--- src/rtl/ps16_bus_pkg.sv ---
// ps16_bus_pkg
//   Shared definitions for the 68k bus sequencer slice:
//   - request size codes (byte/word/long/reserved)
//   - response status codes (OK/BERR/MISALIGN/TIMEOUT)
//   - sequencer state enum
//   - lane-select and alignment helper functions
package ps16_bus_pkg;

    localparam logic [1:0] SIZE_BYTE = 2'd0;
    localparam logic [1:0] SIZE_WORD = 2'd1;
    localparam logic [1:0] SIZE_LONG = 2'd2;
    localparam logic [1:0] SIZE_RSVD = 2'd3;

    localparam logic [1:0] STAT_OK       = 2'd0;
    localparam logic [1:0] STAT_BERR     = 2'd1;
    localparam logic [1:0] STAT_MISALIGN = 2'd2;
    localparam logic [1:0] STAT_TIMEOUT  = 2'd3;

    typedef enum logic [2:0] {
        ST_IDLE    = 3'd0,
        ST_CHECK   = 3'd1,
        ST_ISSUE   = 3'd2,
        ST_WAIT    = 3'd3,
        ST_NEXT    = 3'd4,
        ST_RESPOND = 3'd5
    } seq_state_e;

    // Returns {uds, lds}. Even byte addresses live on D15:8 (upper lane),
    // odd byte addresses on D7:0 (lower lane); word/long use both lanes.
    function automatic logic [1:0] lane_sel(input logic [1:0] size, input logic addr0);
        logic [1:0] lanes;
        if (size == SIZE_BYTE) begin
            lanes = addr0 ? 2'b01 : 2'b10;
        end else begin
            lanes = 2'b11;
        end
        return lanes;
    endfunction

    // Reserved size is treated as misaligned; word/long must be even.
    function automatic logic is_misaligned(input logic [1:0] size, input logic addr0);
        logic bad;
        if (size == SIZE_RSVD) begin
            bad = 1'b1;
        end else if (size != SIZE_BYTE) begin
            bad = addr0;
        end else begin
            bad = 1'b0;
        end
        return bad;
    endfunction

endpackage

--- src/rtl/ps16_watchdog.sv ---
// ps16_watchdog
//   Cycle counter guarding an outstanding bus cycle.
//   Ports:
//     sys_clk  in  system clock
//     rst      in  synchronous active-high reset
//     load     in  restart the count at zero on the next edge
//     run      in  advance the count by one (ignored while load is high)
//     expired  out high while the count equals TIMEOUT_CYCLES-1
//   With load asserted on the edge that enters the start cycle and run held
//   through the cycle, expired rises TIMEOUT_CYCLES-1 cycles after the start
//   cycle, i.e. on the last of TIMEOUT_CYCLES cycles counted from it.
module ps16_watchdog #(
    parameter int unsigned TIMEOUT_CYCLES = 4096
) (
    input  logic sys_clk,
    input  logic rst,
    input  logic load,
    input  logic run,
    output logic expired
);

    localparam int unsigned CNT_W = $clog2(TIMEOUT_CYCLES + 1);

    logic [CNT_W-1:0] cnt_r;
    logic             expired_s;

    // Terminal-count decode.
    always_comb begin
        expired_s = (cnt_r == CNT_W'(TIMEOUT_CYCLES - 1));
    end

    // Counter register: clear, restart, or advance until terminal count.
    always_ff @(posedge sys_clk) begin
        if (rst) begin
            cnt_r <= {CNT_W{1'b0}};
        end else if (load) begin
            cnt_r <= {CNT_W{1'b0}};
        end else if (run && !expired_s) begin
            cnt_r <= cnt_r + CNT_W'(1);
        end else begin
            cnt_r <= cnt_r;
        end
    end

    assign expired = expired_s;

endmodule

--- src/rtl/ps16_bus_sequencer.sv ---
// ps16_bus_sequencer
//   Takes one Pi-issued 68k transfer (byte/word/long), checks alignment,
//   splits longs into two word cycles on the 16-bit bus-cycle engine,
//   drives lane strobes, reruns on BERR+HALT, aborts on DTACK timeout and
//   returns a single response.
//   Ports:
//     sys_clk, rst                   clock, synchronous active-high reset
//     req_valid/req_ready            request handshake (ready only in IDLE)
//     req_addr/size/read/fc/wdata    request fields, latched on accept
//     rsp_valid                      one-cycle response pulse
//     rsp_rdata/rsp_status           response data/status, held until next rsp_valid
//     busy                           transfer in progress
//     cyc_start                      one-cycle start pulse to the engine
//     cyc_addr/read/fc/uds/lds/wdata word-cycle fields, valid from cyc_start
//     cyc_abort                      one-cycle abort pulse to the engine
//     cyc_done/rdata/berr/halt       cycle termination from the engine
module ps16_bus_sequencer
    import ps16_bus_pkg::*;
#(
    parameter int unsigned TIMEOUT_CYCLES = 4096,
    parameter int unsigned MAX_RETRY      = 2
) (
    input  logic        sys_clk,
    input  logic        rst,
    input  logic        req_valid,
    output logic        req_ready,
    input  logic [23:0] req_addr,
    input  logic [1:0]  req_size,
    input  logic        req_read,
    input  logic [2:0]  req_fc,
    input  logic [31:0] req_wdata,
    output logic        rsp_valid,
    output logic [31:0] rsp_rdata,
    output logic [1:0]  rsp_status,
    output logic        busy,
    output logic        cyc_start,
    output logic [23:0] cyc_addr,
    output logic        cyc_read,
    output logic [2:0]  cyc_fc,
    output logic        cyc_uds,
    output logic        cyc_lds,
    output logic [15:0] cyc_wdata,
    output logic        cyc_abort,
    input  logic        cyc_done,
    input  logic [15:0] cyc_rdata,
    input  logic        cyc_berr,
    input  logic        cyc_halt
);

    localparam int unsigned RETRY_W = $clog2(MAX_RETRY + 1);

    seq_state_e         state_r;
    seq_state_e         state_nx_s;

    // Latched request.
    logic [23:0]        addr_r;
    logic [1:0]         size_r;
    logic               read_r;
    logic [2:0]         fc_r;
    logic [31:0]        wdata_r;

    // Transfer bookkeeping.
    logic               half_r;
    logic               half_s;
    logic [RETRY_W-1:0] retry_r;
    logic [RETRY_W-1:0] retry_s;
    logic [31:0]        acc_r;
    logic [31:0]        acc_s;
    logic [1:0]         status_s;
    logic               abort_s;
    logic               accept_s;

    // Watchdog hookup.
    logic               wd_load_s;
    logic               wd_run_s;
    logic               wd_expired_s;

    // Next word-cycle fields.
    logic [23:0]        nx_addr_s;
    logic [15:0]        nx_wdata_s;
    logic [1:0]         nx_lanes_s;
    logic [23:0]        addr_plus2_s;
    logic [7:0]         byte_lane_s;

    // Registered outputs.
    logic               req_ready_r;
    logic               rsp_valid_r;
    logic [31:0]        rsp_rdata_r;
    logic [1:0]         rsp_status_r;
    logic               busy_r;
    logic               cyc_start_r;
    logic [23:0]        cyc_addr_r;
    logic               cyc_read_r;
    logic [2:0]         cyc_fc_r;
    logic               cyc_uds_r;
    logic               cyc_lds_r;
    logic [15:0]        cyc_wdata_r;
    logic               cyc_abort_r;

    ps16_watchdog #(
        .TIMEOUT_CYCLES (TIMEOUT_CYCLES)
    ) u_watchdog (
        .sys_clk (sys_clk),
        .rst     (rst),
        .load    (wd_load_s),
        .run     (wd_run_s),
        .expired (wd_expired_s)
    );

    // Word-cycle field generation from the latched request and current half.
    always_comb begin
        addr_plus2_s = addr_r + 24'd2;
        nx_lanes_s   = lane_sel(size_r, addr_r[0]);
        byte_lane_s  = addr_r[0] ? cyc_rdata[7:0] : cyc_rdata[15:8];
        case (size_r)
            SIZE_BYTE: begin
                // Byte cycles keep A0 for reference; the strobes pick the lane.
                nx_addr_s  = addr_r;
                nx_wdata_s = {wdata_r[7:0], wdata_r[7:0]};
            end
            SIZE_LONG: begin
                if (half_r) begin
                    // Second half wraps naturally at the top of the 24-bit space.
                    nx_addr_s  = {addr_plus2_s[23:1], 1'b0};
                    nx_wdata_s = wdata_r[15:0];
                end else begin
                    nx_addr_s  = {addr_r[23:1], 1'b0};
                    nx_wdata_s = wdata_r[31:16];
                end
            end
            default: begin
                nx_addr_s  = {addr_r[23:1], 1'b0};
                nx_wdata_s = wdata_r[15:0];
            end
        endcase
    end

    // Next-state, retry, half and read-data accumulation logic.
    always_comb begin
        state_nx_s = state_r;
        half_s     = half_r;
        retry_s    = retry_r;
        acc_s      = acc_r;
        status_s   = rsp_status_r;
        abort_s    = 1'b0;
        accept_s   = 1'b0;
        case (state_r)
            ST_IDLE: begin
                half_s  = 1'b0;
                retry_s = {RETRY_W{1'b0}};
                acc_s   = 32'h0000_0000;
                if (req_valid) begin
                    accept_s   = 1'b1;
                    state_nx_s = ST_CHECK;
                end else begin
                    state_nx_s = ST_IDLE;
                end
            end
            ST_CHECK: begin
                if (is_misaligned(size_r, addr_r[0])) begin
                    status_s   = STAT_MISALIGN;
                    state_nx_s = ST_RESPOND;
                end else begin
                    state_nx_s = ST_ISSUE;
                end
            end
            ST_ISSUE: begin
                state_nx_s = ST_WAIT;
            end
            ST_WAIT: begin
                // A termination seen on the expiry cycle takes priority over the abort.
                if (cyc_done) begin
                    if (cyc_berr) begin
                        if (cyc_halt && (retry_r < RETRY_W'(MAX_RETRY))) begin
                            retry_s    = retry_r + RETRY_W'(1);
                            state_nx_s = ST_ISSUE;
                        end else begin
                            acc_s[15:0] = 16'h0000;
                            status_s    = STAT_BERR;
                            state_nx_s  = ST_RESPOND;
                        end
                    end else begin
                        if (read_r) begin
                            case (size_r)
                                SIZE_BYTE: acc_s = {24'h00_0000, byte_lane_s};
                                SIZE_WORD: acc_s = {16'h0000, cyc_rdata};
                                SIZE_LONG: begin
                                    if (half_r) begin
                                        acc_s[15:0] = cyc_rdata;
                                    end else begin
                                        acc_s[31:16] = cyc_rdata;
                                    end
                                end
                                default: acc_s = acc_r;
                            endcase
                        end else begin
                            acc_s = acc_r;
                        end
                        if ((size_r == SIZE_LONG) && !half_r) begin
                            half_s     = 1'b1;
                            retry_s    = {RETRY_W{1'b0}};
                            state_nx_s = ST_NEXT;
                        end else begin
                            status_s   = STAT_OK;
                            state_nx_s = ST_RESPOND;
                        end
                    end
                end else if (wd_expired_s) begin
                    abort_s    = 1'b1;
                    status_s   = STAT_TIMEOUT;
                    state_nx_s = ST_RESPOND;
                end else begin
                    state_nx_s = ST_WAIT;
                end
            end
            ST_NEXT: begin
                state_nx_s = ST_ISSUE;
            end
            ST_RESPOND: begin
                state_nx_s = ST_IDLE;
            end
            default: begin
                state_nx_s = ST_IDLE;
            end
        endcase
    end

    // Watchdog restarts on every entry to ISSUE and runs while a cycle is out.
    always_comb begin
        wd_load_s = (state_nx_s == ST_ISSUE);
        wd_run_s  = (state_r == ST_ISSUE) || (state_r == ST_WAIT);
    end

    // State register.
    always_ff @(posedge sys_clk) begin
        if (rst) begin
            state_r <= ST_IDLE;
        end else begin
            state_r <= state_nx_s;
        end
    end

    // Request latch, bookkeeping and registered outputs.
    always_ff @(posedge sys_clk) begin
        if (rst) begin
            addr_r       <= 24'h00_0000;
            size_r       <= 2'd0;
            read_r       <= 1'b0;
            fc_r         <= 3'd0;
            wdata_r      <= 32'h0000_0000;
            half_r       <= 1'b0;
            retry_r      <= {RETRY_W{1'b0}};
            acc_r        <= 32'h0000_0000;
            req_ready_r  <= 1'b1;
            rsp_valid_r  <= 1'b0;
            rsp_rdata_r  <= 32'h0000_0000;
            rsp_status_r <= 2'd0;
            busy_r       <= 1'b0;
            cyc_start_r  <= 1'b0;
            cyc_addr_r   <= 24'h00_0000;
            cyc_read_r   <= 1'b0;
            cyc_fc_r     <= 3'd0;
            cyc_uds_r    <= 1'b0;
            cyc_lds_r    <= 1'b0;
            cyc_wdata_r  <= 16'h0000;
            cyc_abort_r  <= 1'b0;
        end else begin
            if (accept_s) begin
                addr_r  <= req_addr;
                size_r  <= req_size;
                read_r  <= req_read;
                fc_r    <= req_fc;
                wdata_r <= req_wdata;
            end else begin
                addr_r  <= addr_r;
                size_r  <= size_r;
                read_r  <= read_r;
                fc_r    <= fc_r;
                wdata_r <= wdata_r;
            end
            half_r      <= half_s;
            retry_r     <= retry_s;
            acc_r       <= acc_s;
            req_ready_r <= (state_nx_s == ST_IDLE);
            busy_r      <= (state_nx_s != ST_IDLE);
            cyc_start_r <= (state_nx_s == ST_ISSUE);
            rsp_valid_r <= (state_nx_s == ST_RESPOND);
            cyc_abort_r <= abort_s;
            if (state_nx_s == ST_RESPOND) begin
                rsp_status_r <= status_s;
                rsp_rdata_r  <= acc_s;
            end else begin
                rsp_status_r <= rsp_status_r;
                rsp_rdata_r  <= rsp_rdata_r;
            end
            // Fields are loaded with the start pulse and held until the next start.
            if (state_nx_s == ST_ISSUE) begin
                cyc_addr_r  <= nx_addr_s;
                cyc_read_r  <= read_r;
                cyc_fc_r    <= fc_r;
                cyc_uds_r   <= nx_lanes_s[1];
                cyc_lds_r   <= nx_lanes_s[0];
                cyc_wdata_r <= nx_wdata_s;
            end else begin
                cyc_addr_r  <= cyc_addr_r;
                cyc_read_r  <= cyc_read_r;
                cyc_fc_r    <= cyc_fc_r;
                cyc_uds_r   <= cyc_uds_r;
                cyc_lds_r   <= cyc_lds_r;
                cyc_wdata_r <= cyc_wdata_r;
            end
        end
    end

    assign req_ready  = req_ready_r;
    assign rsp_valid  = rsp_valid_r;
    assign rsp_rdata  = rsp_rdata_r;
    assign rsp_status = rsp_status_r;
    assign busy       = busy_r;
    assign cyc_start  = cyc_start_r;
    assign cyc_addr   = cyc_addr_r;
    assign cyc_read   = cyc_read_r;
    assign cyc_fc     = cyc_fc_r;
    assign cyc_uds    = cyc_uds_r;
    assign cyc_lds    = cyc_lds_r;
    assign cyc_wdata  = cyc_wdata_r;
    assign cyc_abort  = cyc_abort_r;

endmodule

--- config.mk ---
export PLATFORM = ihp-sg13g2
export DESIGN_NAME = ps16_bus_sequencer
export DESIGN_NICKNAME = d
export VERILOG_FILES = /design/src/rtl/ps16_bus_pkg.sv /design/src/rtl/ps16_watchdog.sv /design/src/rtl/ps16_bus_sequencer.sv
export SDC_FILE = /design/constraint.sdc
export NUM_CORES = 1
export LEC_CHECK = 0
export BUFFER_PORTS_ARGS = -buffer_cell sg13g2_buf_2
export CORE_MARGIN = 20
export CORE_UTILIZATION = 50
export CTS_CLUSTER_SIZE = 4
export DETAILED_ROUTE_END_ITERATION = 16
export GPL_ROUTABILITY_DRIVEN = 0
export GPL_TIMING_DRIVEN = 0
export HOLD_SLACK_MARGIN = 0.03
export PLACE_DENSITY = 0.83
export REMOVE_ABC_BUFFERS = 1
export SYNTH_ARGS = -nofsm -noshare
export SYNTH_HDL_FRONTEND = slang
export SYNTH_SLANG_ARGS = --single-unit
--- constraint.sdc ---
create_clock -name sys_clk -period 2.1 [get_ports sys_clk]
set_clock_uncertainty 0.1 [all_clocks]
set_input_delay 0.315 -clock sys_clk [delete_from_list [all_inputs] [get_ports sys_clk]]
set_output_delay 0.315 -clock sys_clk [all_outputs]
set_load 0.03 [all_outputs]
==> results of run 1 <==
==> flip-flops by register name, indices dropped and copies added, names as in the netlist, 2 cells and up <==
signal,count
acc_r,32
rsp_status,2
state_r,3
retry_r,2
u_watchdog.cnt_r,13
addr_r,24
fc_r,3
wdata_r,32
cyc_addr,24
size_r,2
cyc_wdata,16
rsp_rdata,32
cyc_fc,3
==> power by group through the flow <==
stage                     sequential (mW)  clock (mW)  combinational [mW]
after floorplan                      5.82           0               0.678
after global placement               5.68           0                1.36
after detailed placement             5.67           0                1.30
after CTS                            5.63        3.46                1.39
after global routing                 5.65        3.62                1.56
final                                5.63        3.44                1.44
==> cell type report <==
type / count / area, sq um
Clock buffer: 49 / 1500
Clock inverter: 6 / 32.7
Fill cell: 1625 / 11800
Inverter: 9 / 54.4
Multi-Input combinational cell: 746 / 6980
Sequential cell: 198 / 9700
Tie cell: 198 / 1440
Timing Repair Buffer: 353 / 3490
==> worst max-delay path, stage by stage, from the launching register on <==
cell	delay (ns)
dfrbpq_1	0.19
buf_1	0.14
nand2b_2	0.20
a21oi_1	0.14
a221oi_1	0.16
o21ai_1	0.07
buf_1	0.23
buf_4	0.21
buf_2	0.20
nor2_2	0.07
nor3_1	0.12
==> cells by family after synthesis <==
family          after synthesis  synth area share [%]
simple gates                481                  23.3
compound gates              224                  12.1
flops                       198                  54.3
buf+inv                      93                  6.74
xor+xnor                     32                  2.60
mux                           9                 0.924
other cells                   1                0.0406
==> repair_timing <==
item | in CTS | in global routing
pin swaps | 1 | 4
resized for setup | 12 | 13
endpoints found under the setup margin | 48 | 79
setup buffers | 4 | 5
hold endpoints to repair | 62 | 0
hold buffers | 62 | 0
==> metal layers <==
metal	wire (um)	vias up	track usage [%]	share of wire [%]
Metal5	0	-	0	0
Metal4	1950	0	0.261	4.5
Metal3	17600	307	15.6	41
Metal2	23400	4130	28.3	54
Metal1	-	4530	-	-
==> worst paths after layout <==
path / depth (start not counted) / end / start / slack, ns
min reg2reg: 2 / rsp_rdata[30]$_SDFFE_PP0P_ / rsp_rdata[30]$_SDFFE_PP0P_ / 0.19
min: 3 / acc_r[25]$_SDFF_PP0_ / cyc_rdata[9] / 0.07
max reg2reg: 10 / cyc_wdata[2]$_SDFFE_PP0P_ / state_r[2]$_SDFF_PP0_ / 0.11
max: 10 / cyc_wdata[2]$_SDFFE_PP0P_ / state_r[2]$_SDFF_PP0_ / 0.11
==> cells in the mapped netlist, types with 6 or more instances <==
library cell    n
dfrbpq_1      198
nand2_1       187
a21oi_1       123
nor2_1         76
o21ai_1        52
nand3_1        48
buf_1          47
nor3_1         45
nor2_2         43
a22oi_1        33
xnor2_1        23
buf_8          19
nor2b_1        16
a221oi_1       10
and2_1         10
buf_2          10
nand4_1        10
xor2_1          9
inv_1           8
mux2_1          8
nand2b_1        8
nand2_2         7
a21o_1          6
and4_1          6
==> metrics by stage <==
stage	total power, mW	hold slack (ns)
after floorplan	6.50	0.166
after global placement	7.04	0.179
after detailed placement	6.98	0.185
after CTS	10.5	0.0371
after global routing	10.8	0.0459
final	10.5	0.0708
==> metrics.yaml, run 1 <==
worstPathMaxFanout: 8
cts_root_buf: "buf_8"
drv_fanout: 1
start_util_pct: 51.1
synth_flop_cell: "dfrbpq_1"
port_buffers: 168
num_vias: 8967
power.switching_mw: 2.21
seq_area_frac_synth_pct: 54.3
nWellTaps: 0
cts.htree.levels: 5
yosysTopAreaCell: "dfrbpq_1"
grt_pass1_vias: 9094
drtIter0Drc: 568
drt_pre_antenna_iters: 5
fin_crit_ns: 1.99
clk_path_buf_depth: 3
fin_area_sq_mm: 0.0232
critPathCaptureType: "flop"
coreArea_sq_mm: 0.0349
clkLatencyLatePin_ns: 0.37
postLayoutCoreUtil_pct: 66.4
tightestPinTransition_ns: 0.591
p_int_mw: 8.30
grt_pass1_wl_um: 64500
tns_ns: 0
routedWlPerCell_um: 27.5
powerDensity_mw_per_mm2: 453
min_period_over_period_pct: 94.8
dp_cells: 1434
wl_um: 42900
post_route_cells_drive_above_1_share_pct: 19.5
diodes: 0
ir_drop_mv: 10.1
dp_hpwl_um: 31200
grt_max_degree: 17
placed_cell_area_sq_mm: 0.0205
clkTransAtPathRegs_ns: 0.03
ys_ff_latch: 198
dieArea_sq_mm: 0.0525
setup_violations: 0
syn_area_sq_mm: 0.0179
maxClockFrequency_mhz: 502
stdcell_count: 1559
yosysWarnings: 1
grt-ovfl-total: 0
worst_slack_ns: 0.109
switching_share_pct: 21.0
max_cap_viol_count: 0
leakage_nw: 897
synthDistinctLibCells: 38
drc: 0
arrival_ns: 2.11
status: "finished with violations"
yosys-top-cells-area: "dfrbpq_1 (54%), nand2_1 (7.6%), a21oi_1 (6.2%)"
synthDominantCellAreaShare_pct: 54.3
clkSinkCount: 198
antenna_found_initial: 0
pwr-share-seq_pct: 53.6
power_frac_clock_pct: 32.7
critical_path.startpoint_type: "flop"
fp-row-count: 49
mostFrequentLayoutCells: "dfrbpq_1 (198), tiehi (198), nand2_1 (187), buf_2 (187), a21oi_1 (123)"
nNetsFinal: 1639
grtUsageTotal_pct: 10.7
hold_path_class: "primary input to flop"
die_height_um: 229
critPathKind: "flop to flop"
cts_tree: "built"
vias_per_cell: 5.75
detail-route-antenna-nets: 0
syn2layout_area_growth_pct: 29.8
hold_viol: 0
pre_cts_ws_ns: -0.369
violations: "fanout limit"
slew_violations: 0
cts_buffers: 49
syn-mean-instance-area_sq_um: 17.2
p_comb_share_pct: 13.7
die_x_um: 229
ioPinCount: 169
synthCells: 1038
required_ns: 2.22
max_slew_margin_pct: 76.4
Note: power is estimated with default switching activity, not from simulation.
==> run 2, diff against run 1 <==
Settings changed: CORE_ASPECT_RATIO set to 1.4, GPL_TIMING_DRIVEN 0 to not set.
==> run 2 against run 1 <==
Critical path type unchanged. Cell count decreased by 0.51%. Fmax increased by 2.6%. Cell area decreased by 0.57%. The run still ends with fanout limit unresolved. Register-to-register slack improved by 0.05 ns. Setup slack improved by 0.051 ns. Critical path depth decreased by 2. Critical endpoint is now cyc_wdata[9]$_SDFFE_PP0P_.
==> metrics.yaml, run 2 (synthesis gave the netlist of run 1 again) <==
pre_cts_ws_ns: 0.175
detail-route-antenna-nets: 0
cts_buffers: 49
power.switching_mw: 2.11
dieArea_sq_mm: 0.0527
p_int_mw: 8.28
placed_cell_area_sq_mm: 0.0205
crit_family: "simple AND/OR/NAND/NOR gates"
tns_ns: 0
diodes: 0
required_ns: 2.24
antenna_found_initial: 0
critPathCapture: "cyc_wdata[9]$_SDFFE_PP0P_"
drtIter0Drc: 582
cp.depth: 8
p_comb_share_pct: 13.0
worstPathMaxFanout: 7
wl_um: 37900
power_frac_clock_pct: 32.7
leakage_nw: 892
hold_viol: 0
path_cells: "nand4_1 > nor4_2 > a21oi_1 > o21ai_1 > buf_2 > buf_1 > nor2_1 > nor3_1"
die_height_um: 264
fp-row-count: 58
dp_cells: 1435
hold_path_class: "primary input to flop"
stdcell_count: 1551
violations: "fanout limit"
drv_fanout: 1
postLayoutCoreUtil_pct: 66.0
ir_drop_mv: 8.92
worst-path-buf-inv: 2
drc: 0
crit_start: "u_watchdog.cnt_r[4]$_SDFFE_PP0P_"
cts_tree: "built"
grt-ovfl-total: 0
rsz0062_at_grt: "no"
start_util_pct: 51.1
clkSinkCount: 198
setup_violations: 0
r2r_slack_ns: 0.16
post_route_cells_drive_above_1_share_pct: 18.5
powerDensity_mw_per_mm2: 451
grt_max_degree: 17
critPathMaxStageDelay_ns: 0.30
worst_slack_ns: 0.160
max_slew_margin_pct: 82.5
post-cts-setup-buffers: 0
mostFrequentLayoutCells: "dfrbpq_1 (198), tiehi (198), nand2_1 (187)"
tightestPinTransition_ns: 0.439
min_period_over_period_pct: 92.4
port_buffers: 168
cts_root_buf: "buf_8"
slowest_stage: "o21ai_1"
critical_path.startpoint_type: "flop"
clkLatencyLatePin_ns: 0.37
cts_hold_buffers: 60
slew_violations: 0
status: "finished with violations"
r2r_cells: 8
grt_pass1_vias: 8669
cts_resized: 0
syn2layout_area_growth_pct: 29.1
nNetsFinal: 1631
cts.htree.levels: 5
switching_share_pct: 20.3
fin_area_sq_mm: 0.0231
drt_pre_antenna_iters: 5
ioPinCount: 169
die_x_um: 200
nWellTaps: 0
routedWlPerCell_um: 24.4
grtUsageTotal_pct: 9.51
vias_per_cell: 5.54
grt_pass1_wl_um: 57900
r2r_start: "u_watchdog.cnt_r[4]$_SDFFE_PP0P_"
critPathKind: "flop to flop"
rr_endpoint: "cyc_wdata[9]$_SDFFE_PP0P_"
coreArea_sq_mm: 0.0349
num_vias: 8595
critPathCaptureType: "flop"
maxClockFrequency_mhz: 515
dp_hpwl_um: 28800
pwr-share-seq_pct: 54.3
fin_crit_ns: 1.94
arrival_ns: 2.08
clkTransAtPathRegs_ns: 0.03
clk_path_buf_depth: 3
max_cap_viol_count: 0
## run 2: routing by layer
layer | part of all wire (%) | vias up | GRT usage [%] | routed length, um
Metal3 | 40 | 256 | 13.3 | 15000
Metal4 | 4.4 | 3 | 0.369 | 1660
Metal2 | 56 | 3813 | 25.8 | 21200
Metal5 | 0.026 | - | 0 | 10
Metal1 | - | 4523 | - | -
## run 2: area by class of cell
cell class / instances / area, sq um
tie cells: 198 / 1440
repair buffers: 345 / 3380
inverters: 9 / 54.4
clock inverters: 6 / 32.7
clock buffers: 49 / 1500
multi-input cells: 746 / 6950
fillers: 1666 / 11900
flip-flops and latches: 198 / 9700
## run 2: worst min-delay path by stage
| stage | from | to | slack, ns | cells after the start |
|---|---|---|---|---|
| detailed placement | u_watchdog.cnt_r[12]$_SDFFE_PP0P_ | u_watchdog.cnt_r[12]$_SDFFE_PP0P_ | 0.18 | 1 |
| global route | req_wdata[8] | wdata_r[8]$_SDFFE_PP0P_ | 0.03 | 3 |
| global placement | rsp_status[1]$_SDFFE_PP0P_ | rsp_status[1]$_SDFFE_PP0P_ | 0.18 | 2 |
| floorplan | fc_r[0]$_SDFFE_PP0P_ | cyc_fc[0]$_SDFFE_PP0P_ | 0.17 | 2 |
| finish | req_wdata[8] | wdata_r[8]$_SDFFE_PP0P_ | 0.05 | 3 |
| CTS | cyc_rdata[12] | acc_r[28]$_SDFF_PP0_ | 0.03 | 3 |
## run 2: worst register-to-register path: cells and delay by family (launching register included)
kind,cells,stage delay [ns]
compound gates,2,0.41
buf+inv,2,0.43
flops,1,0.22
simple gates,4,0.64
## run 2: power by group through the flow
stage | clock, mW | combinational (mW) | sequential [mW]
global placement | 0 | 1.24 | 5.68
global route | 3.58 | 1.48 | 5.66
finish | 3.40 | 1.35 | 5.64
floorplan | 0 | 0.678 | 5.82
detailed placement | 0 | 1.26 | 5.69
CTS | 3.43 | 1.34 | 5.64
## run 2: stage by stage
step | hold WS (ns) | total power [mW]
floorplan | 0.166 | 6.50
global placement | 0.177 | 6.92
CTS | 0.0311 | 10.4
finish | 0.0516 | 10.4
detailed placement | 0.181 | 6.95
global route | 0.0318 | 10.7
==> run 3, diff against run 2 <==
Settings changed: PLACE_DENSITY 0.83 to 0.81.
==> run 3 against run 2 <==
The run still ends with fanout limit unresolved. Critical path depth rose by 1. Register-to-register slack improved by 0.03 ns. Total power grew 0.33%. Critical path type unchanged. Highest routed layer is now Metal4. Sequential power barely moved. Largest cell class unchanged. Global-route usage is 0.16 points higher. Critical endpoint is now rsp_rdata[11]$_SDFFE_PP0P_. Setup slack better by 0.028 ns. Cell count barely moved. Flip-flop and latch count unchanged.
==> metrics.yaml, run 3 (synthesis gave the netlist of run 1 again) <==
arrival_ns: 2.05
vias_per_cell: 5.59
grt_pass1_wl_um: 58700
setup_violations: 0
required_ns: 2.24
grtUsageTotal_pct: 9.68
fin_crit_ns: 1.91
rr_endpoint: "rsp_rdata[11]$_SDFFE_PP0P_"
mostFrequentLayoutCells: "dfrbpq_1 (198), tiehi (198), nand2_1 (187)"
coreArea_sq_mm: 0.0349
drtIter0Drc: 454
slew_violations: 0
crit_top_cell: "buf_2"
clkSinkCount: 198
whs_ns: 0.0608
post_route_cells_drive_above_1_share_pct: 19.0
nNetsFinal: 1630
clk_path_buf_depth: 3
slowest_stage: "nand4_1"
diodes: 0
cts_tree: "built"
fp-row-count: 58
wl_um: 38100
min_to: "wdata_r[0]$_SDFFE_PP0P_"
cts_buffers: 49
clkLatencyLatePin_ns: 0.37
num_vias: 8670
r2r_slack_ns: 0.19
powerDensity_mw_per_mm2: 452
drv_fanout: 1
worstPathMaxFanout: 8
grt-ovfl-total: 0
critPathCaptureType: "flop"
power.switching_mw: 2.13
power_frac_clock_pct: 32.9
post-cts-setup-buffers: 0
max_cap_viol_count: 0
nWellTaps: 0
die_height_um: 264
antenna_found_initial: 0
critical_path.startpoint_type: "flop"
leakage_nw: 893
pwr-share-seq_pct: 54.1
grt_max_degree: 17
min_period_over_period_pct: 91.1
detail-route-antenna-nets: 0
violations: "fanout limit"
drt_pre_antenna_iters: 5
die_x_um: 200
ir_drop_mv: 7.15
cts.htree.levels: 5
start_util_pct: 51.1
maxClockFrequency_mhz: 523
worst_slack_ns: 0.187
clkTransAtPathRegs_ns: 0.03
p_int_mw: 8.29
postLayoutCoreUtil_pct: 66.0
hold_path_depth: 3
routedWlPerCell_um: 24.6
critPathMaxStageDelay_ns: 0.27
p_comb_share_pct: 13.0
hold_path_class: "primary input to flop"
port_buffers: 168
switching_share_pct: 20.5
tightestPinTransition_ns: 0.455
max_slew_margin_pct: 81.8
dieArea_sq_mm: 0.0527
grt_pass1_vias: 8700
syn2layout_area_growth_pct: 29.1
rsz0062_at_grt: "no"
ioPinCount: 169
drc: 0
pre_cts_ws_ns: 0.208
cts_resized: 0
r2r_cells: 9
dp_hpwl_um: 28800
hold_viol: 0
critPathKind: "flop to flop"
status: "finished with violations"
hp-start: "req_wdata[0]"
path_cells: "nand4_1 > nor4_2 > mux2_2 > a21o_1 > buf_2 > buf_2 > buf_1 > o21ai_1 > a21oi_1"
cts_root_buf: "buf_8"
r2r_start: "u_watchdog.cnt_r[3]$_SDFFE_PP0P_"
## run 3: worst max-delay path: cells and delay by family, from the launching register on
kind	cells	cell delay (ns)
flops	1	0.23
simple gates	2	0.48
compound gates	3	0.38
buf+inv	3	0.42
mux	1	0.18
## run 3: metal layers
metal / track usage (%) / up-vias / wire [um]
Metal3: 13.3 / 261 / 14800
Metal2: 26.4 / 3896 / 21600
Metal1: - / 4513 / -
Metal5: 0 / - / 0
Metal4: 0.419 / 0 / 1730
## run 3: power by group through the flow
stage               clock (mW)  combinational (mW)  sequential (mW)
floorplan                    0               0.678             5.82
global placement             0                1.24             5.68
detailed placement           0                1.27             5.69
CTS                       3.47                1.34             5.64
global route              3.63                1.49             5.66
finish                    3.43                1.36             5.64
## run 3: metrics by stage
stage               instances  total power, mW  cell area (sq um)  TNS [ns]
floorplan                1151             6.50              18100    -65.32
global placement         1435             6.92              20500         0
detailed placement       1436             6.96              20600         0
CTS                      1549             10.5              23000         0
global route             1550             10.8              23100         0
finish                   1550             10.4              23100         0
## run 3: what timing repair did
action                                  CTS  global route
endpoints found under the setup margin    0             0
hold buffers                             58             1
endpoints found under the hold margin    58             1
## run 3: area by class of cell
type | instances | area (sq um)
Tie cell | 198 | 1440
Timing Repair Buffer | 344 | 3370
Multi-Input combinational cell | 746 | 6950
Sequential cell | 198 | 9700
Inverter | 9 | 54.4
Clock buffer | 49 | 1500
Fill cell | 1665 | 11900
Clock inverter | 6 | 32.7
## run 3: worst max-delay path by stage
stage / start / depth (start not counted) / endpoint
floorplan: size_r[0]$_SDFFE_PP0P_ / 6 / u_watchdog.cnt_r[10]$_SDFFE_PP0P_
global placement: cyc_berr / 10 / cyc_addr[20]$_SDFFE_PP0P_
detailed placement: cyc_berr / 10 / cyc_addr[17]$_SDFFE_PP0P_
CTS: u_watchdog.cnt_r[2]$_SDFFE_PP0P_ / 9 / rsp_rdata[11]$_SDFFE_PP0P_
global route: size_r[0]$_SDFFE_PP0P_ / 10 / cyc_wdata[4]$_SDFFE_PP0P_
finish: u_watchdog.cnt_r[3]$_SDFFE_PP0P_ / 9 / rsp_rdata[11]$_SDFFE_PP0P_
